The PDK used here is IHP SG13G2 with a modified .lib file: the timing, capacitance and power values were changed, while the .lef, .gds and wire RC files are unchanged. All results below are for the modified .lib, and differ from what the original PDK gives.

==> config.mk <==
export PLATFORM = ihp-sg13g2
export DESIGN_NAME = imem_boot_loader
export DESIGN_NICKNAME = d
export VERILOG_FILES = /design/src/rtl/imem_boot_loader_pkg.sv /design/src/rtl/imem_boot_loader_packer.sv /design/src/rtl/imem_boot_loader.sv
export SDC_FILE = /design/constraint.sdc
export NUM_CORES = 1
export LEC_CHECK = 0
export ABC_AREA = 1
export BUFFER_PORTS_ARGS = -buffer_cell sg13g2_buf_2
export CAP_MARGIN = 15
export CORE_ASPECT_RATIO = 1.2
export CORE_MARGIN = 25
export CORE_UTILIZATION = 52
export DETAILED_ROUTE_END_ITERATION = 16
export HOLD_SLACK_MARGIN = 0.1
export LIB_FILES = /design/modified/sg13g2_stdcell_typ_1p20V_25C.lib
export PLACE_DENSITY = 0.88
export SKIP_LAST_GASP = 1
export SLEW_MARGIN = 20
export SYNTH_ARGS = -nofsm -noshare
export SYNTH_HDL_FRONTEND = slang
export SYNTH_SLANG_ARGS = --single-unit
==> constraint.sdc <==
create_clock -name clock -period 1.4 [get_ports clock]
set_input_delay 0.07 -clock clock [delete_from_list [all_inputs] [get_ports clock]]
set_output_delay 0.07 -clock clock [all_outputs]
set_load 0.005 [all_outputs]
==> src/rtl/imem_boot_loader_pkg.sv <==
// Shared types and constants for the instruction-memory boot loader.
// No logic; states and stream framing sizes only.
// No flow control here; see imem_boot_loader.
package imem_loader_pkg;

    // Loader control states
    typedef enum logic [2:0] {
        ST_IDLE  = 3'd0,
        ST_LEN   = 3'd1,
        ST_DATA  = 3'd2,
        ST_WRITE = 3'd3,
        ST_DONE  = 3'd4,
        ST_ERROR = 3'd5
    } loader_state_t;

    // Length prefix is a 16-bit little-endian word count
    localparam int LEN_BYTES      = 2;
    // Bytes per instruction word, least-significant byte first
    localparam int BYTES_PER_WORD = 4;

endpackage

==> src/rtl/imem_boot_loader_packer.sv <==
// Packs bytes LSB-first into a word; lane counter wraps after the last lane.
// Latency: word complete in the cycle after the final push; word_ready is combinational.
// Backpressure: none; the caller only pushes bytes it has accepted.
module byte_word_packer
    import imem_loader_pkg::*;
#(
    parameter int LANES = BYTES_PER_WORD
) (
    input  logic                 clock,
    input  logic                 reset,
    input  logic                 clear,
    input  logic                 push,
    input  logic [7:0]           data,
    output logic [8*LANES-1:0]   word,
    output logic                 word_ready
);

    localparam int LW = (LANES > 1) ? $clog2(LANES) : 1;
    localparam logic [LW-1:0] LAST_LANE = LW'(LANES - 1);

    logic [LW-1:0]        r_lane;
    logic [8*LANES-1:0]   r_word;

    // Steer each pushed byte into the next lane; clear restarts at lane 0
    always_ff @(posedge clock or posedge reset) begin
        if (reset) begin
            r_lane <= '0;
            r_word <= '0;
        end else if (clear) begin
            r_lane <= '0;
            r_word <= '0;
        end else if (push) begin
            r_word[8*r_lane +: 8] <= data;
            r_lane <= (r_lane == LAST_LANE) ? '0 : r_lane + LW'(1);
        end
    end

    assign word       = r_word;
    assign word_ready = push && (r_lane == LAST_LANE);

endmodule

==> src/rtl/imem_boot_loader.sv <==
// Loads a length-prefixed byte stream into instruction memory from address 0, holding the core meanwhile.
// Latency: write strobe the cycle after a word's 4th byte is accepted; 5 cycles minimum per word.
// Backpressure: rx_ready high only in LEN/DATA, dropped for the one-cycle WRITE and outside a load.
module imem_boot_loader
    import imem_loader_pkg::*;
#(
    parameter int          ADDR_WIDTH     = 12,
    parameter int          DATA_WIDTH     = 32,
    parameter int unsigned TIMEOUT_CYCLES = 1_000_000
) (
    input  logic                  clock,
    input  logic                  reset,
    input  logic                  start,
    input  logic                  rx_valid,
    input  logic [7:0]            rx_data,
    output logic                  rx_ready,
    output logic                  mem_writeEnable,
    output logic [ADDR_WIDTH-1:0] mem_writeAddress,
    output logic [DATA_WIDTH-1:0] mem_writeData,
    input  logic                  cpu_readEnable,
    output logic                  mem_readEnable,
    output logic                  core_hold,
    output logic                  busy,
    output logic                  done,
    output logic                  error
);

    // Word counter has one extra bit so a full-depth image can terminate
    localparam int          CW        = ADDR_WIDTH + 1;
    localparam int unsigned MAX_WORDS = 32'd1 << ADDR_WIDTH;
    localparam bit          TO_EN     = (TIMEOUT_CYCLES != 0);
    localparam int          TW        = (TIMEOUT_CYCLES > 1) ? $clog2(TIMEOUT_CYCLES) : 1;
    localparam logic [TW-1:0] TO_LAST = TW'(TIMEOUT_CYCLES - 1);

    loader_state_t   r_state;
    loader_state_t   w_next;
    logic [7:0]      r_len_lo;
    logic            r_len_idx;
    logic [15:0]     r_n;
    logic [CW-1:0]   r_word_cnt;
    logic [TW-1:0]   r_idle;

    logic            w_rx_ready;
    logic            w_accept;
    logic            w_len_done;
    logic [15:0]     w_len_n;
    logic            w_len_bad;
    logic            w_last_word;
    logic            w_timeout;
    logic            w_word_ready;
    logic [8*BYTES_PER_WORD-1:0] w_word;

    assign w_rx_ready  = (r_state == ST_LEN) || (r_state == ST_DATA);
    assign w_accept    = rx_valid && w_rx_ready;
    assign w_len_done  = w_accept && (r_state == ST_LEN) && r_len_idx;
    assign w_len_n     = {rx_data, r_len_lo};
    assign w_len_bad   = (w_len_n == 16'd0) || (32'(w_len_n) > MAX_WORDS);
    assign w_last_word = (32'(r_word_cnt) + 32'd1) == 32'(r_n);
    // An accepted byte on the same edge always beats the timeout
    assign w_timeout   = TO_EN && (r_idle == TO_LAST) && !w_accept;

    byte_word_packer #(
        .LANES (BYTES_PER_WORD)
    ) u_packer (
        .clock      (clock),
        .reset      (reset),
        .clear      (r_state == ST_LEN),
        .push       (w_accept && (r_state == ST_DATA)),
        .data       (rx_data),
        .word       (w_word),
        .word_ready (w_word_ready)
    );

    // State register
    always_ff @(posedge clock or posedge reset) begin
        if (reset) begin
            r_state <= ST_IDLE;
        end else begin
            r_state <= w_next;
        end
    end

    // Next-state decode and state-derived status outputs
    always_comb begin
        w_next          = r_state;
        mem_writeEnable = 1'b0;
        core_hold       = 1'b1;
        busy            = 1'b0;
        done            = 1'b0;
        error           = 1'b0;
        case (r_state)
            ST_IDLE: begin
                if (start) w_next = ST_LEN;
            end
            ST_LEN: begin
                busy = 1'b1;
                if (w_len_done)     w_next = w_len_bad ? ST_ERROR : ST_DATA;
                else if (w_timeout) w_next = ST_ERROR;
            end
            ST_DATA: begin
                busy = 1'b1;
                if (w_accept && w_word_ready) w_next = ST_WRITE;
                else if (w_timeout)           w_next = ST_ERROR;
            end
            ST_WRITE: begin
                busy            = 1'b1;
                mem_writeEnable = 1'b1;
                w_next          = w_last_word ? ST_DONE : ST_DATA;
            end
            ST_DONE: begin
                core_hold = 1'b0;
                done      = 1'b1;
                if (start) w_next = ST_LEN;
            end
            ST_ERROR: begin
                error = 1'b1;
                if (start) w_next = ST_LEN;
            end
            default: w_next = ST_IDLE;
        endcase
    end

    // Length prefix capture and word address counter
    always_ff @(posedge clock or posedge reset) begin
        if (reset) begin
            r_len_lo   <= '0;
            r_len_idx  <= 1'b0;
            r_n        <= '0;
            r_word_cnt <= '0;
        end else begin
            if (r_state != ST_LEN) begin
                r_len_idx <= 1'b0;
            end else if (w_accept) begin
                r_len_idx <= 1'b1;
                if (!r_len_idx) r_len_lo <= rx_data;
            end
            if (w_len_done) begin
                r_n        <= w_len_n;
                r_word_cnt <= '0;
            end else if (r_state == ST_WRITE) begin
                r_word_cnt <= r_word_cnt + CW'(1);
            end
        end
    end

    // Idle counter: runs only while waiting for bytes, cleared by any accept
    always_ff @(posedge clock or posedge reset) begin
        if (reset) begin
            r_idle <= '0;
        end else if (!TO_EN || !w_rx_ready || w_accept) begin
            r_idle <= '0;
        end else begin
            r_idle <= r_idle + TW'(1);
        end
    end

    assign rx_ready         = w_rx_ready;
    assign mem_writeAddress = r_word_cnt[ADDR_WIDTH-1:0];
    assign mem_writeData    = w_word;
    assign mem_readEnable   = cpu_readEnable & ~core_hold;

endmodule

==> ihp-sg13g2_excerpts/config.mk <==
# From ihp-sg13g2/config.mk (excerpt)
# The design's config.mk overrides what is set with ?=.
export DONT_USE_CELLS += \
sg13g2_lgcp_1 \
sg13g2_sighold \
sg13g2_slgcp_1 \
sg13g2_dfrbp_2
export CORE_MARGIN ?= 17.5
export PLACE_DENSITY ?= 0.65
export MIN_ROUTING_LAYER    ?= Metal2
export MAX_ROUTING_LAYER    ?= Metal5
==> ihp-sg13g2_excerpts/tech.lef <==
# From ihp-sg13g2/lef/sg13g2_tech.lef (excerpt)
LAYER Metal1
  TYPE ROUTING ;
  DIRECTION HORIZONTAL ;
  PITCH 0.42 ;
  WIDTH 0.16 ;
END Metal1
LAYER Metal2
  TYPE ROUTING ;
  DIRECTION VERTICAL ;
  PITCH 0.48 ;
  WIDTH 0.20 ;
END Metal2
LAYER Metal3
  TYPE ROUTING ;
  DIRECTION HORIZONTAL ;
  PITCH 0.42 ;
  WIDTH 0.20 ;
END Metal3
LAYER Metal4
  TYPE ROUTING ;
  DIRECTION VERTICAL ;
  PITCH 0.48 ;
  WIDTH 0.20 ;
END Metal4
LAYER Metal5
  TYPE ROUTING ;
  DIRECTION HORIZONTAL ;
  PITCH 0.42 ;
  WIDTH 0.20 ;
END Metal5
# From ihp-sg13g2/lef/sg13g2_stdcell.lef (excerpt)
SITE CoreSite
  CLASS CORE ;
  SIZE 0.48 BY 3.78 ;
END CoreSite
==> ihp-sg13g2_excerpts/setRC.tcl <==
# From ihp-sg13g2/setRC.tcl (excerpt)
# kohm/um and pF/um, for estimates until the routed wires are extracted.
set_layer_rc -layer Metal2 -resistance 2.53519E-03 -capacitance 1.69121E-04
set_layer_rc -layer Metal3 -resistance 1.54329E-03 -capacitance 1.82832E-04
set_layer_rc -layer Metal4 -resistance 6.31424E-04 -capacitance 1.66454E-04
set_layer_rc -layer Metal5 -resistance 6.84051E-04 -capacitance 8.57431E-05
set_wire_rc -signal -resistance 2.07259E-03 -capacitance 1.73072E-04
set_wire_rc -clock -resistance 2.48603E-03 -capacitance 1.44812E-04
==> ihp-sg13g2_excerpts/modified/cells.lib <==
/* Modified .lib (not the original IHP SG13G2 values) */
/* An excerpt, not the whole library; the values are the modified ones that the flow read. It holds,
   for a selection of cell families, the type with the most total area after synthesis (run 1). Some
   cells of the worst setup path after synthesis (run 1) are included. Delay tables are given for
   some arcs of that path, cut to the rows and columns near its slews and loads. The other tables
   are samples, cut to their first index points. Everything else is left out. */
/* /design/modified/sg13g2_stdcell_typ_1p20V_25C.lib (modified) */
library (sg13g2_stdcell_typ_1p20V_25C) {
  delay_model : table_lookup;
  capacitive_load_unit (1,pf);
  leakage_power_unit : "1pW";
  time_unit : "1ns";
  voltage_unit : "1V";
  nom_voltage : 1.2;
  power_lut_template (POWER_7x7ds1) {
    variable_1 : input_transition_time;
    variable_2 : total_output_net_capacitance;
  }
  lu_table_template (TIMING_DELAY_7x7ds1) {
    variable_1 : input_net_transition;
    variable_2 : total_output_net_capacitance;
  }
  power_lut_template (passive_POWER_7x1ds1) {
    variable_1 : input_transition_time;
  }
  cell (sg13g2_a21oi_1) {
    area : 9.072;
    cell_leakage_power : 43.5013;
    pin (Y) {
      direction : "output";
      function : "!((A1*A2)+B1)";
      timing () {
        related_pin : "A1";
        timing_sense : negative_unate;
        timing_type : combinational;
        cell_fall (TIMING_DELAY_7x7ds1) {
          index_1 ("0.0186, 0.0966");
          index_2 ("0.001, 0.0234, 0.039");
          values ( \
            "0.0256667, 0.0872801, 0.128897", \
            "0.0446112, 0.114587, 0.156579" \
          );
        }
      }
    }
    pin (A1) {
      direction : "input";
      capacitance : 0.0036167;
      rise_capacitance : 0.0035831;
      fall_capacitance : 0.0036503;
    }
    pin (A2) {
      direction : "input";
      capacitance : 0.00365939;
      rise_capacitance : 0.00371498;
      fall_capacitance : 0.00360379;
    }
    pin (B1) {
      direction : "input";
      capacitance : 0.00345395;
      rise_capacitance : 0.00353856;
      fall_capacitance : 0.00336935;
    }
  }
  cell (sg13g2_and3_1) {
    area : 12.7008;
    cell_leakage_power : 57.1982;
    pin (X) {
      direction : "output";
      function : "(A*B*C)";
      timing () {
        related_pin : "A";
        timing_sense : positive_unate;
        timing_type : combinational;
        cell_rise (TIMING_DELAY_7x7ds1) {
          index_1 ("0.0186, 0.0966, 0.174");
          index_2 ("0.001, 0.0234");
          values ( \
            "0.0530412, 0.0976497", \
            "0.071803, 0.116713", \
            "0.0854609, 0.131276" \
          );
        }
      }
    }
    pin (A) {
      direction : "input";
      capacitance : 0.00278929;
      rise_capacitance : 0.00278146;
      fall_capacitance : 0.00279711;
    }
    pin (B) {
      direction : "input";
      capacitance : 0.00276585;
      rise_capacitance : 0.00281218;
      fall_capacitance : 0.00271952;
    }
    pin (C) {
      direction : "input";
      capacitance : 0.00277473;
      rise_capacitance : 0.00283427;
      fall_capacitance : 0.00271519;
    }
  }
  cell (sg13g2_buf_1) {
    area : 7.2576;
    cell_leakage_power : 48.5395;
    pin (X) {
      direction : "output";
      function : "A";
    }
    pin (A) {
      direction : "input";
      capacitance : 0.00221812;
      rise_capacitance : 0.00224688;
      fall_capacitance : 0.00218937;
    }
  }
  cell (sg13g2_buf_8) {
    area : 23.5872;
    pin (X) {
      direction : "output";
      function : "A";
      timing () {
        related_pin : "A";
        timing_sense : positive_unate;
        timing_type : combinational;
        cell_rise (TIMING_DELAY_7x7ds1) {
          index_1 ("0.0186, 0.0966");
          index_2 ("0.001, 0.1872");
          values ( \
            "0.0335222, 0.0772266", \
            "0.0562071, 0.100617" \
          );
        }
      }
    }
    pin (A) {
      direction : "input";
      capacitance : 0.00839446;
      rise_capacitance : 0.00853467;
      fall_capacitance : 0.00825427;
    }
  }
  cell (sg13g2_dfrbpq_1) {
    area : 48.9888;
    cell_leakage_power : 403.308;
    pin (Q) {
      direction : "output";
      function : "IQ";
      timing () {
        related_pin : "CLK";
        timing_sense : non_unate;
        timing_type : rising_edge;
        cell_rise (TIMING_DELAY_7x7ds1) {
          index_1 ("0.0186, 0.0966");
          index_2 ("0.001, 0.0234");
          values ( \
            "0.157875, 0.223772", \
            "0.195822, 0.262299" \
          );
        }
      }
    }
    pin (CLK) {
      direction : "input";
      capacitance : 0.00282507;
      rise_capacitance : 0.00302874;
      fall_capacitance : 0.00258746;
      internal_power () {
        rise_power (passive_POWER_7x1ds1) {
          index_1 ("0.0186, 0.0966, 0.174");
          values ( \
            "0.010384, 0.0100209, 0.0100457" \
          );
        }
      }
    }
    pin (D) {
      direction : "input";
      capacitance : 0.00144801;
      rise_capacitance : 0.00143772;
      fall_capacitance : 0.00145831;
    }
    pin (RESET_B) {
      direction : "input";
      capacitance : 0.00518839;
      rise_capacitance : 0.00519852;
      fall_capacitance : 0.00517995;
    }
    ff (IQ,IQN) {
      clear : "RESET_B'";
      clocked_on : "CLK";
      next_state : "D";
    }
  }
  cell (sg13g2_inv_1) {
    area : 5.4432;
    cell_leakage_power : 32.7617;
    pin (Y) {
      direction : "output";
      function : "!(A)";
      timing () {
        related_pin : "A";
        timing_sense : negative_unate;
        timing_type : combinational;
        cell_rise (TIMING_DELAY_7x7ds1) {
          index_1 ("0.0186, 0.0966, 0.174");
          index_2 ("0.001, 0.0234, 0.039");
          values ( \
            "0.0125445, 0.0517871, 0.0781636", \
            "0.0242984, 0.0777012, 0.105129", \
            "0.0301702, 0.0982283, 0.128855" \
          );
        }
      }
    }
    pin (A) {
      direction : "input";
      capacitance : 0.00355564;
      rise_capacitance : 0.00361981;
      fall_capacitance : 0.00349148;
    }
  }
  cell (sg13g2_nand2_1) {
    area : 7.2576;
    cell_leakage_power : 60.9342;
    pin (Y) {
      direction : "output";
      function : "!(A*B)";
      internal_power () {
        related_pin : "B";
        rise_power (POWER_7x7ds1) {
          index_1 ("0.0186, 0.0966");
          index_2 ("0.001, 0.0234, 0.039");
          values ( \
            "0.00335676, 0.00361065, 0.00356818", \
            "0.00309425, 0.0033764, 0.00338534" \
          );
        }
      }
    }
    pin (A) {
      direction : "input";
      capacitance : 0.0026262;
      rise_capacitance : 0.00266415;
      fall_capacitance : 0.00258824;
    }
    pin (B) {
      direction : "input";
      capacitance : 0.00271009;
      rise_capacitance : 0.00281739;
      fall_capacitance : 0.00260278;
    }
  }
  cell (sg13g2_nand2_2) {
    area : 10.8864;
    pin (Y) {
      direction : "output";
      function : "!(A*B)";
      timing () {
        related_pin : "A";
        timing_sense : negative_unate;
        timing_type : combinational;
        cell_fall (TIMING_DELAY_7x7ds1) {
          index_1 ("0.0186, 0.0966");
          index_2 ("0.001, 0.0468, 0.078");
          values ( \
            "0.0244279, 0.113069, 0.171587", \
            "0.0428245, 0.149499, 0.208728" \
          );
        }
      }
    }
    pin (A) {
      direction : "input";
      capacitance : 0.00508837;
      rise_capacitance : 0.00517264;
      fall_capacitance : 0.00500412;
    }
    pin (B) {
      direction : "input";
      capacitance : 0.00519895;
      rise_capacitance : 0.0054166;
      fall_capacitance : 0.00498129;
    }
  }
  cell (sg13g2_nor2_1) {
    area : 7.2576;
    cell_leakage_power : 65.5096;
    pin (Y) {
      direction : "output";
      function : "!(A+B)";
    }
    pin (A) {
      direction : "input";
      capacitance : 0.00294946;
      rise_capacitance : 0.00292181;
      fall_capacitance : 0.0029771;
    }
    pin (B) {
      direction : "input";
      capacitance : 0.00283149;
      rise_capacitance : 0.00290299;
      fall_capacitance : 0.00275998;
    }
  }
  cell (sg13g2_nor2b_2) {
    area : 12.7008;
    pin (Y) {
      direction : "output";
      function : "!(A+!B_N)";
      timing () {
        related_pin : "A";
        timing_sense : negative_unate;
        timing_type : combinational;
        cell_rise (TIMING_DELAY_7x7ds1) {
          index_1 ("0.0186, 0.0966");
          index_2 ("0.001, 0.0468");
          values ( \
            "0.0307219, 0.166918", \
            "0.0513053, 0.202243" \
          );
        }
      }
    }
    pin (A) {
      direction : "input";
      capacitance : 0.0055015;
      rise_capacitance : 0.00565314;
      fall_capacitance : 0.00534987;
    }
    pin (B_N) {
      direction : "input";
      capacitance : 0.00260006;
      rise_capacitance : 0.00264327;
      fall_capacitance : 0.00255684;
    }
  }
  cell (sg13g2_o21ai_1) {
    area : 9.072;
    cell_leakage_power : 59.5208;
    pin (Y) {
      direction : "output";
      function : "!((A1+A2)*B1)";
      timing () {
        related_pin : "A1";
        timing_sense : negative_unate;
        timing_type : combinational;
        cell_rise (TIMING_DELAY_7x7ds1) {
          index_1 ("0.0186, 0.0966");
          index_2 ("0.001, 0.0234");
          values ( \
            "0.0594889, 0.199028", \
            "0.08486, 0.227868" \
          );
        }
      }
      internal_power () {
        related_pin : "B1";
        rise_power (POWER_7x7ds1) {
          index_1 ("0.0186, 0.0966");
          index_2 ("0.001, 0.0234");
          values ( \
            "0.00284813, 0.00371182", \
            "0.0025902, 0.00331488" \
          );
        }
      }
    }
    pin (A1) {
      direction : "input";
      capacitance : 0.00300068;
      rise_capacitance : 0.00308312;
      fall_capacitance : 0.00291824;
    }
    pin (A2) {
      direction : "input";
      capacitance : 0.00297313;
      rise_capacitance : 0.00313951;
      fall_capacitance : 0.00280676;
    }
    pin (B1) {
      direction : "input";
      capacitance : 0.00285657;
      rise_capacitance : 0.00293666;
      fall_capacitance : 0.00277648;
    }
  }
  cell (sg13g2_or2_1) {
    area : 9.072;
    cell_leakage_power : 74.6817;
    pin (X) {
      direction : "output";
      function : "(A+B)";
      timing () {
        related_pin : "A";
        timing_sense : positive_unate;
        timing_type : combinational;
        cell_rise (TIMING_DELAY_7x7ds1) {
          index_1 ("0.0186, 0.0966");
          index_2 ("0.001, 0.0234");
          values ( \
            "0.0518574, 0.112554", \
            "0.086048, 0.147226" \
          );
        }
      }
    }
    pin (A) {
      direction : "input";
      capacitance : 0.00278969;
      rise_capacitance : 0.00277901;
      fall_capacitance : 0.00280035;
    }
    pin (B) {
      direction : "input";
      capacitance : 0.00259575;
      rise_capacitance : 0.00265432;
      fall_capacitance : 0.00253716;
    }
  }
  cell (sg13g2_xor2_1) {
    area : 14.5152;
    cell_leakage_power : 85.0158;
    pin (X) {
      direction : "output";
      function : "(A^B)";
      timing () {
        related_pin : "A";
        timing_sense : non_unate;
        timing_type : combinational;
        cell_rise (TIMING_DELAY_7x7ds1) {
          index_1 ("0.0186, 0.0966, 0.174");
          index_2 ("0.001, 0.0234");
          values ( \
            "0.0587262, 0.190667", \
            "0.0873396, 0.223767", \
            "0.10485, 0.25163" \
          );
        }
      }
    }
    pin (A) {
      direction : "input";
      capacitance : 0.00580272;
      rise_capacitance : 0.00587179;
      fall_capacitance : 0.00573365;
    }
    pin (B) {
      direction : "input";
      capacitance : 0.00518697;
      rise_capacitance : 0.00526894;
      fall_capacitance : 0.00510499;
    }
  }
}
Results with the modified .lib:
== After elaboration in Yosys (flattened, before gate mapping) ==
Cells that the tools add are included.

* Logic and storage cells: 72
* ROM bits: 0
* Memories kept: 0
* Flip-flop bits (word level): 95
* Memory bits (writable): 0
* Output and inout bits: 51
* Latch bits: 0
* Input bits: 13

* $lt $le $gt $ge: 1
* Shift operators: 2
* Divide/modulo/power cells: 0
* Add/sub/neg operators: 5
* Bitwise operators: 3
* Equal/unequal tests: 10
* Reduce and logical (&&, ||, !) cells: 20
* Multipliers: 0
* Mux-type cells: 23

{| class="wikitable"
|+ Operators with widths
! kind !! count
|-
| $mux 32 || 2
|-
| $neg 5->34 || 1
|-
| $shift 8x34->32 const A || 1
|-
| $shiftx 8x34->32 || 1
|-
| $bwmux 32 || 1
|-
| $mux 13 || 2
|-
| $add 20x1->20 const B || 1
|-
| $eq 20x20->1 const B || 1
|-
| $mux 20 || 1
|-
| $mux 3 || 6
|-
| $eq 14x16->1 || 1
|-
| $gt 16x13->1 const B || 1
|-
| $logic_not 16->1 || 1
|-
| $add 13x1->14 const B || 1
|-
| $add 13x1->13 const B || 1
|-
| $pmux 3 s4 || 1
|-
| $logic_and 1x1->1 || 7
|-
| $mux 1 || 7
|-
| $eq 3x2->1 const B || 2
|-
| $eq 3x3->1 const B || 2
|-
| $mux 2 || 3
|-
| $reduce_bool 2->1 || 3
|-
| $reduce_or 3->1 || 2
|-
| $eq 3x1->1 const B || 1
|-
| other kinds (10) || 14
|}

== Depth between registers and ports, before layout ==
Gate-level depths: netlist (run 1).

* Depth after elaboration: 8
* Mapped depth: 15
* Gate-level depth less buffers: 14

== Hierarchy ==
From an unflattened synthesis (run 1), not the netlist that was laid out.

* Cell total of the unflattened synthesis: 542
* Area total of the unflattened synthesis: 8,545.7 um^2

{| class="wikitable"
|+ By module, submodules not included
! module !! cells each !! sequential area each (um^2) !! area an instance (um^2) !! instances
|-
| imem_boot_loader || 376 || 2,988.3 || 5,699.0 || 1
|-
| byte_word_packer || 166 || 1,665.6 || 2,846.8 || 1
|}

== Worst setup path before layout (run 1) ==
No wires, ideal clock.

* Path type: flip-flop to flip-flop
* From: register r_idle[0]
* To: register r_idle[19]
* Required time: 1.281 ns
* Clock period less this slack: 1.118 ns
* Setup slack: 0.282 ns
* Buffers on the path: 2
* Cell stages (with the launch flop): 14
* Setup time: 0.119 ns
* Data arrival time: 0.999 ns
* Cell sequence: dfrbpq_1 > nand2_2 > nor2b_2 > and4_1 > buf_8 > and3_2 > and3_2 > and3_2 > and3_2 > and3_1 > buf_8 > nand3_1 > nand2_1 > a21oi_1

* Longest elaborated chain between the ends: 2

{| class="wikitable"
|+ RTL lines
! item !! line !! source
|-
| start, declared || imem_boot_loader.sv:41 || <nowiki>logic [TW-1:0] r_idle;</nowiki>
|-
| start signal, assigned || imem_boot_loader.sv:153 || <nowiki>r_idle <= r_idle + TW'(1);</nowiki>
|-
| $add 20x1->20 || imem_boot_loader.sv:153 ||
|-
| $mux 20 || imem_boot_loader.sv:150 || <nowiki>end else if (!TO_EN || !w_rx_ready || w_accept) begin</nowiki>
|}

Every way passes these cells.
A chain may end at the register's enable or synchronous reset.

== Worst setup path in the final report (run 1) ==
* From: register r_state[1]
* To: register u_packer.r_word[9] (netlist: u_packer.word[9])

* Longest elaborated chain between the ends: 5
* Elaborated cells between the ends (all ways): 7
* Those cells by class: 2 x eq/ne; 1 x mux; 4 x reduce/logical

{| class="wikitable"
|+ RTL lines
! item !! line !! source
|-
| start, declared || imem_boot_loader.sv:35 || <nowiki>loader_state_t r_state;</nowiki>
|-
| start signal, assigned || imem_boot_loader.sv:79 || <nowiki>r_state <= w_next;</nowiki>
|-
| $eq 3x1->1 / $eq 3x2->1 (equally long branches) || imem_boot_loader.sv:53, imem_boot_loader.sv:67, imem_boot_loader.sv:68 ||
|-
| $logic_or 1x1->1 || imem_boot_loader.sv:53 || <nowiki>assign w_rx_ready = (r_state == ST_LEN) || (r_state == ST_DATA);</nowiki>
|-
| $logic_and 1x1->1 || imem_boot_loader.sv:54 || <nowiki>assign w_accept = rx_valid && w_rx_ready;</nowiki>
|-
| $logic_and 1x1->1 || imem_boot_loader.sv:68 || <nowiki>.push (w_accept && (r_state == ST_DATA)),</nowiki>
|-
| $reduce_bool 2->1 (no source line) || - ||
|-
| end signal, assigned by index || imem_boot_loader_packer.sv:33 || <nowiki>r_word[8*r_lane +: 8] <= data;</nowiki>
|-
| end, declared || imem_boot_loader_packer.sv:22 || <nowiki>logic [8*LANES-1:0] r_word;</nowiki>
|}

Several ways; a longest one is shown, not always the timed one.

== The excerpt's cells in the synthesized netlist (run 1) ==
{| class="wikitable"
|+ Cells by type
! library cell !! count !! area of all instances (um^2)
|-
| dfrbpq_1 || 95 || 4,653.9
|-
| nand2_1 || 119 || 863.7
|-
| o21ai_1 || 63 || 571.5
|-
| inv_1 || 56 || 304.8
|-
| nor2_1 || 36 || 261.3
|-
| buf_1 || 27 || 196.0
|-
| and3_1 || 14 || 177.8
|-
| a21oi_1 || 16 || 145.2
|-
| buf_8 || 2 || 47.2
|-
| xor2_1 || 3 || 43.5
|-
| nor2b_2 || 1 || 12.7
|-
| nand2_2 || 1 || 10.9
|-
| or2_1 || 1 || 9.1
|-
| other types (16) || 112 || 1,112.2
|-
| total || 546 || 8,409.7
|}

== Worst setup path after synthesis (run 1), arc by arc ==
No wires, ideal clock.

* Path type: flip-flop to flip-flop
* Launch clock arrival: 0.0000 ns

{| class="wikitable"
|+ Arc by arc
! library cell !! arc !! edge in and out !! input slew (ns) !! output load (pF) !! cell delay (ns)
|-
| dfrbpq_1 || CLK->Q || rise->rise || 0.0000 || 0.0110 || 0.1782
|-
| nand2_2 || A->Y || rise->fall || 0.0562 || 0.0088 || 0.0500
|-
| nor2b_2 || A->Y || fall->rise || 0.0396 || 0.0114 || 0.0680
|-
| and4_1 || B->X || rise->rise || 0.0676 || 0.0085 || 0.1028
|-
| buf_8 || A->X || rise->rise || 0.0355 || 0.0142 || 0.0416
|-
| and3_2 || A->X || rise->rise || 0.0129 || 0.0114 || 0.0765
|-
| and3_2 || A->X || rise->rise || 0.0295 || 0.0114 || 0.0809
|-
| and3_2 || A->X || rise->rise || 0.0296 || 0.0114 || 0.0809
|-
| and3_2 || A->X || rise->rise || 0.0296 || 0.0114 || 0.0809
|-
| and3_1 || A->X || rise->rise || 0.0296 || 0.0085 || 0.0707
|-
| buf_8 || A->X || rise->rise || 0.0315 || 0.0166 || 0.0410
|-
| nand3_1 || A->Y || rise->fall || 0.0135 || 0.0053 || 0.0602
|-
| nand2_1 || A->Y || fall->rise || 0.0625 || 0.0036 || 0.0381
|-
| a21oi_1 || A1->Y || rise->fall || 0.0298 || 0.0015 || 0.0297
|}

* Data arrival time: 0.9992 ns
* Required time: 1.2808 ns
* Setup slack: 0.2816 ns

Results with the modified .lib:
==> results of run 1 <==
metrics by stage:
stage / power (W) / setup slack (ns) / instance area [µm²]
global placement: 0.00610 / 0.215 / 8960
finish: 0.00787 / 0.119 / 9530
floorplan: 0.00570 / 0.0858 / 8410
CTS: 0.00789 / 0.126 / 9520
global route: 0.00825 / 0.00445 / 9530
detailed placement: 0.00617 / 0.167 / 8960
worst paths after layout:
| check | start | end | slack, ns | cells after the start |
|---|---|---|---|---|
| hold / removal | reset | u_packer.word[27]$_DFFE_PP0P_ | 0.14 | 2 |
| max in group asynchronous | reset | u_packer.word[16]$_DFFE_PP0P_ | 0.84 | 5 |
| hold reg to reg | r_len_idx$_DFFE_PP0P_ | r_len_idx$_DFFE_PP0P_ | 0.27 | 2 |
| setup reg to reg | r_state[1]$_DFFE_PP0P_ | u_packer.word[9]$_DFFE_PP0P_ | 0.12 | 11 |
| min in group clock | cpu_readEnable | mem_readEnable | 0.25 | 3 |
| setup / recovery | r_state[1]$_DFFE_PP0P_ | u_packer.word[9]$_DFFE_PP0P_ | 0.12 | 11 |
layer usage:
metal	share of wire [%]	vias up	GRT usage, %
Metal3	42	136	10.0
Metal1	-	2040	-
Metal5	0.088	-	0
Metal2	54	1846	18.5
Metal4	4.1	4	0.184
synth_stat cells (4+ instances only):
library cell,n,area (µm²)
o21ai_1,63,572
and3_1,14,178
nor2_1,36,261
nand4_1,5,54.4
nor3_1,26,236
nor4_1,4,43.5
inv_1,56,305
nand2_1,119,864
and3_2,4,50.8
buf_1,27,196
and2_1,10,90.7
dfrbpq_1,95,4650
a21oi_1,16,145
nand2b_1,12,109
a21o_1,6,76.2
nand3_1,30,272
flip-flops by register name, summed over array words and instances, names as in the netlist:
| name | cells |
|---|---|
| r_idle | 20 |
| r_len_idx | 1 |
| r_len_lo | 8 |
| r_n | 16 |
| r_state | 3 |
| r_word_cnt | 13 |
| u_packer.r_lane | 2 |
| u_packer.word | 32 |
what timing repair did:
| action | CTS | global route |
|---|---|---|
| hold buffers | 10 | 0 |
| endpoints found under the hold margin | 38 | 0 |
| setup endpoints to repair | 0 | 2 |
| resized for setup | 0 | 1 |
power by group through the flow:
stage               logic, W  registers [W]  clock network [W]
finish               0.00175        0.00444            0.00167
detailed placement   0.00171        0.00446                  0
CTS                  0.00175        0.00444            0.00170
global route         0.00196        0.00450            0.00180
floorplan            0.00135        0.00435                  0
global placement     0.00166        0.00444                  0
layout make-up:
type,instances,area [µm²]
fillers,787,6150
multi-input cells,362,3180
flip-flops and latches,95,4650
inverters,57,312
repair buffers,107,983
clock buffers,18,401
worst reg2reg max path: stages (launching register included):
cell,delay (ns)
dfrbpq_1,0.22
inv_1,0.08
nor3_2,0.11
inv_1,0.06
nor2_2,0.09
inv_1,0.05
nor2_1,0.11
inv_1,0.04
nor2_1,0.10
nor2_2,0.08
buf_1,0.09
o21ai_1,0.11
cell families (layout without fill, tap and decap cells):
family / Yosys count / count (layout) / share of synthesized area, %
AOI/OAI and AO/OA: 85 / 85 / 9.43
and+or+nand+nor: 273 / 273 / 27.6
DFF: 95 / 95 / 55.3
xor gates and xnor gates: 4 / 4 / 0.690
buffers and inverters: 89 / 182 / 6.93
==> results.tsv, run 1 <==
metric	value	unit
First DRT Iteration DRCs	326	
family with the most delay on the worst path	simple AND/OR/NAND/NOR gates	
Detailed Place HPWL	12400	µm
Nets	653	
P_leak	236	nW
crit share post-route	91.5	%
TritonRoute pass-1 iters	5	
Layout area overhead	13.3	%
Post-Synthesis Net Count	559	
Placer Congestion	0.512	
Setup-failing EPs final	0	
Routed Antenna Nets	0	
worst-path maximum fanout	8	
Max Cap Violations	0	
Metal3 wire len	6670	µm
slowest CP cell	dfrbpq_1	
Cell Count, Final, Fillers Out	639	
Synth warnings	1	
share of cells above drive strength 1	14.9	%
post-CTS setup buffer count	0	
CTS root buffer	buf_4	
CTS tree	done	
commonest non-fill, non-tap cell in the layout	nand2_1	
worst hold margin	0.141	ns
CP Capture Type	flop	
Seq pwr share	56.5	%
mean post-synth cell area	15.4	µm²
PortBufs	63	
htree depth	4	
clk_skew	0.00432	ns
Hold Violations, Final	0	
failing checks	fanout limit	
critical path's largest stage delay	0.22	ns
initial antenna violation count	0	
grt total ovfl	0	
clock power share	21.3	%
Metal4 Wirelength	646	µm
critical path type	reg2reg	
Worst-Skew Late Latency	0.19	ns
commonest non-fill, non-tap cells in the layout	nand2_1 (119), dfrbpq_1 (95), buf_2 (65)	
vias per inst	6.30	
Vias	4026	
f_max	781	MHz
Starting Density	53.6	%
max-slew violation count	0	
ant diodes	0	
Metal2 wire length	8580	µm
pwr dens	826	nW/µm²
Die Height	189	µm
Cell Area, Synth	8410	µm²
WP buf/inv	5	
Placed Instances	611	
routed len/inst	24.9	µm
clk buf depth	2	
post-synthesis sequential area ratio	55.3	%
Combinational Power Share	22.3	%
hold crit path type	in2async	
DRC Markers	0	
run status	complete, but fails checks	
maximum VDD drop	0.00829	V
switching share of power	23.1	%
I/O pins	64	
die width	166	µm
max-fanout violation count	1	
crit path time final	1.28	ns
synthesized flop and latch total	95	
CP arrival	1.33	ns
clk slew on worst S/H paths	0.02	ns
via count of the first global-routing pass	3803	
largest net degree at the start of global routing	17	
Netlist cell types	29	
Total Routing Usage GR	6.92	%
Max-slew headroom	89.5	%
# clock sinks	95	
CTS Buf Count	17	
Synth Instances	546	
sw power	0.00182	W
startpoint class of the critical path	flop	
WL final	15900	µm
RSZ-0062 raised after global routing	false	
Power Internal	0.00605	W
Main synth FF type	dfrbpq_1	
Die Footprint	31400	µm²
core area	15700	µm²
crit-path cells	inv_1 -> nor3_2 -> inv_1 -> nor2_2 -> inv_1 -> nor2_1 -> inv_1 -> nor2_1 -> nor2_2 -> buf_1 -> o21ai_1	
Worst path most repeated cell	inv_1	
row cnt	36	
tap cell count	0	
Worst-Margin Slew	0.265	ns
first-pass GRT wire length	25200	µm
CP required	1.44	ns
TNS Setup	0	ns
post-layout util	60.8	%
Power figures use the tool's default switching activity.
==> run 2, diff against run 1 <==
--- a/config.mk
+++ b/config.mk
@@ -15,6 +15,7 @@
 export HOLD_SLACK_MARGIN = 0.1
 export LIB_FILES = /design/modified/sg13g2_stdcell_typ_1p20V_25C.lib
 export PLACE_DENSITY = 0.88
+export SETUP_SLACK_MARGIN = 0.15
 export SKIP_LAST_GASP = 1
 export SLEW_MARGIN = 20
 export SYNTH_ARGS = -nofsm -noshare
Results with the modified .lib:
==> run 2 against run 1 <==
The run still ends with fanout limit unresolved. Routed wire length grew 1.6%. Highest routed layer is now Metal4. Core utilization grew 1.1 points. Die area is the same. Critical endpoint is now r_idle[17]$_DFF_PP0_. Sequential power is essentially flat. Critical path depth is the same. Global-route usage grew 0.059 points.
==> results.tsv, run 2 (same netlist as run 1, synthesis figures left out) <==
metric	value	unit	change
run status	complete, but fails checks		
failing checks	fanout limit		
First DRT Iteration DRCs	294		-9.8%
I/O pins	64		unchanged
# clock sinks	95		unchanged
Most Used Layer, Global Route	Metal2		
htree depth	4		unchanged
Metal2 wire length	8490	µm	-1.0%
core area	15700	µm²	unchanged
WP buf/inv	0		-5
Metal3 wire len	6670	µm	about the same
startpoint class of the critical path	flop		
commonest non-fill, non-tap cell in the layout	nand2_1		
Layout area overhead	15.3	%	
tap cell count	0		unchanged
slowest CP cell	dfrbpq_2		
CP required	1.46	ns	+0.02 ns
pwr dens	820	nW/µm²	-0.70%
clk buf depth	2		unchanged
Metal3 Usage GRT	10.1	%	+0.11 points
largest net degree at the start of global routing	17		unchanged
max-fanout violation count	1		unchanged
Nets	669		+2.5%
Worst R2R Start	r_idle[0]$_DFF_PP0_		
ant diodes	0		unchanged
Hold Path Stages	4		
first-pass GRT wire length	25400	µm	+0.97%
WHS Endpoint	r_n[13]$_DFFE_PP0P_		
CTS Buf Count	17		unchanged
TNS Setup	0	ns	unchanged
Total Routing Usage GR	6.98	%	+0.059 points
row cnt	36		unchanged
CTS root buffer	buf_4		
GR Util Metal4	0.127	%	-0.057 points
RSZ-0062 raised after global routing	true		
die width	166	µm	unchanged
WL final	16200	µm	+1.6%
PortBufs	63		unchanged
commonest non-fill, non-tap cells in the layout	nand2_1 (117), dfrbpq_1 (91), buf_2 (70)		
Crit. Startpoint	r_idle[0]$_DFF_PP0_		
critical path's largest stage delay	0.19	ns	-0.03 ns
Max Cap Violations	0		unchanged
Hold Violations, Final	0		unchanged
DRC Markers	0		unchanged
Die Height	189	µm	unchanged
Max-slew headroom	88.1	%	-1.4 points
crit share post-route	84.4	%	-7.1 points
worst hold start	rx_data[5]		
CTS tree	done		
Placer Congestion	0.521		+1.7%
vias per inst	6.22		-1.3%
clk_skew	0.00235	ns	-0.00197 ns
Metal4 Wirelength	997	µm	+54%
initial antenna violation count	0		unchanged
routed len/inst	24.7	µm	-0.91%
r2r setup slk	0.22	ns	+0.10 ns
CP arrival	1.24	ns	-0.09 ns
grt Metal2 use	18.7	%	+0.18 points
Die Footprint	31400	µm²	unchanged
Setup-failing EPs final	0		unchanged
worst-path maximum fanout	6		-2
family with the most delay on the worst path	simple AND/OR/NAND/NOR gates		
crit path time final	1.18	ns	-0.0993 ns
max-slew violation count	0		unchanged
crit-path cells	nand2_2 -> nor2b_2 -> and4_2 -> and3_2 -> and3_2 -> and3_2 -> and3_2 -> and3_2 -> and2_1 -> nor2_1 -> nor2_1		
via count of the first global-routing pass	3955		+4.0%
Worst-Margin Slew	0.299	ns	+0.0340 ns
clk slew on worst S/H paths	0.02	ns	about the same
critical path type	reg2reg		
Largest register FFs	32		unchanged
TritonRoute pass-1 iters	4		-1
Worst path most repeated cell	and3_2		
grt total ovfl	0		unchanged
Power, Total	0.00795	W	+1.0%
cells on worst reg2reg path	11		unchanged
reg2reg end	r_idle[17]$_DFF_PP0_		
Routed Antenna Nets	0		unchanged
Detailed Place HPWL	12600	µm	+0.97%
P_leak	234	nW	-0.86%
Worst-Skew Late Latency	0.19	ns	about the same
Vias	4074		+1.2%
Starting Density	53.6	%	unchanged
hold crit path type	in2reg		
maximum VDD drop	0.0105	V	+27%
share of cells above drive strength 1	17.3	%	+2.4 points
f_max	847	MHz	+8.4%
CP Capture Type	flop		
-- run 2: cell types whose count changed in the layout (fill, tap and decap cells not counted), moves of 2 or more --
| cell | change |
|---|---|
| nor2_1 | -2 |
| nor2_2 | +2 |
| inv_1 | -2 |
| nand2_1 | -2 |
| buf_1 | +10 |
| buf_2 | +5 |
| nand2_2 | +2 |
| dfrbpq_1 | -4 |
| inv_2 | +2 |
| dfrbpq_2 | +4 |
-- run 2: tightest hold or removal path, stage by stage --
cell,delay [ns]
dlygate4sd3_1,0.21
buf_2,0.05
nand2_1,0.03
o21ai_1,0.03
-- run 2: area by class of cell --
cell class,count,area (µm²)
flip-flops and latches,95,4660
fillers,772,5980
clock buffers,18,401
inverters,57,316
repair buffers,123,1120
multi-input cells,362,3200
-- run 2: repair_timing --
item,CTS,global route
endpoints found under the hold margin,42,0
hold buffers,11,0
resized for setup,3,11
setup buffers,0,16
endpoints found under the setup margin,4,38
pin swaps,0,4
-- run 2: where the power goes --
group / total [W] / internal, W / switching, W
Clock: 0.00169 / 0.00105 / 0.000636
Combinational: 0.00181 / 0.000871 / 0.000942
Sequential: 0.00445 / 0.00416 / 0.000287
Total: 0.00795 / 0.00609 / 0.00187
-- run 2: how the worst max path moves through the flow --
stage	to	slack, ns	depth (start not counted)
global placement	r_state[2]$_DFFE_PP0P_	0.22	10
detailed placement	u_packer.word[8]$_DFFE_PP0P_	0.15	11
CTS	r_idle[17]$_DFF_PP0_	0.16	11
floorplan	r_idle[19]$_DFF_PP0_	0.28	13
global route	u_packer.word[8]$_DFFE_PP0P_	0.13	11
finish	r_idle[17]$_DFF_PP0_	0.22	11
-- run 2: layer usage --
| metal | vias to the layer above | part of all wire, % |
|---|---|---|
| Metal4 | 0 | 6.2 |
| Metal1 | 2068 | - |
| Metal3 | 167 | 41 |
| Metal5 | - | 0 |
| Metal2 | 1839 | 53 |
-- run 2: stage by stage --
| step | worst slack [ns] | cells | util [%] | cell area, µm² | hold slack, ns |
|---|---|---|---|---|---|
| 4_1_cts | 0.157 | 639 | 60.9 | 9550 | 0.241 |
| 5_1_grt | 0.134 | 655 | 61.8 | 9690 | 0.240 |
| 3_3_place_gp | 0.224 | 610 | 57.1 | 8960 | 0.219 |
| 6_report | 0.219 | 655 | 61.8 | 9690 | 0.250 |
| 2_1_floorplan | 0.282 | 546 | - | 8410 | 0.160 |
| 3_5_place_dp | 0.153 | 610 | 57.1 | 8960 | 0.223 |
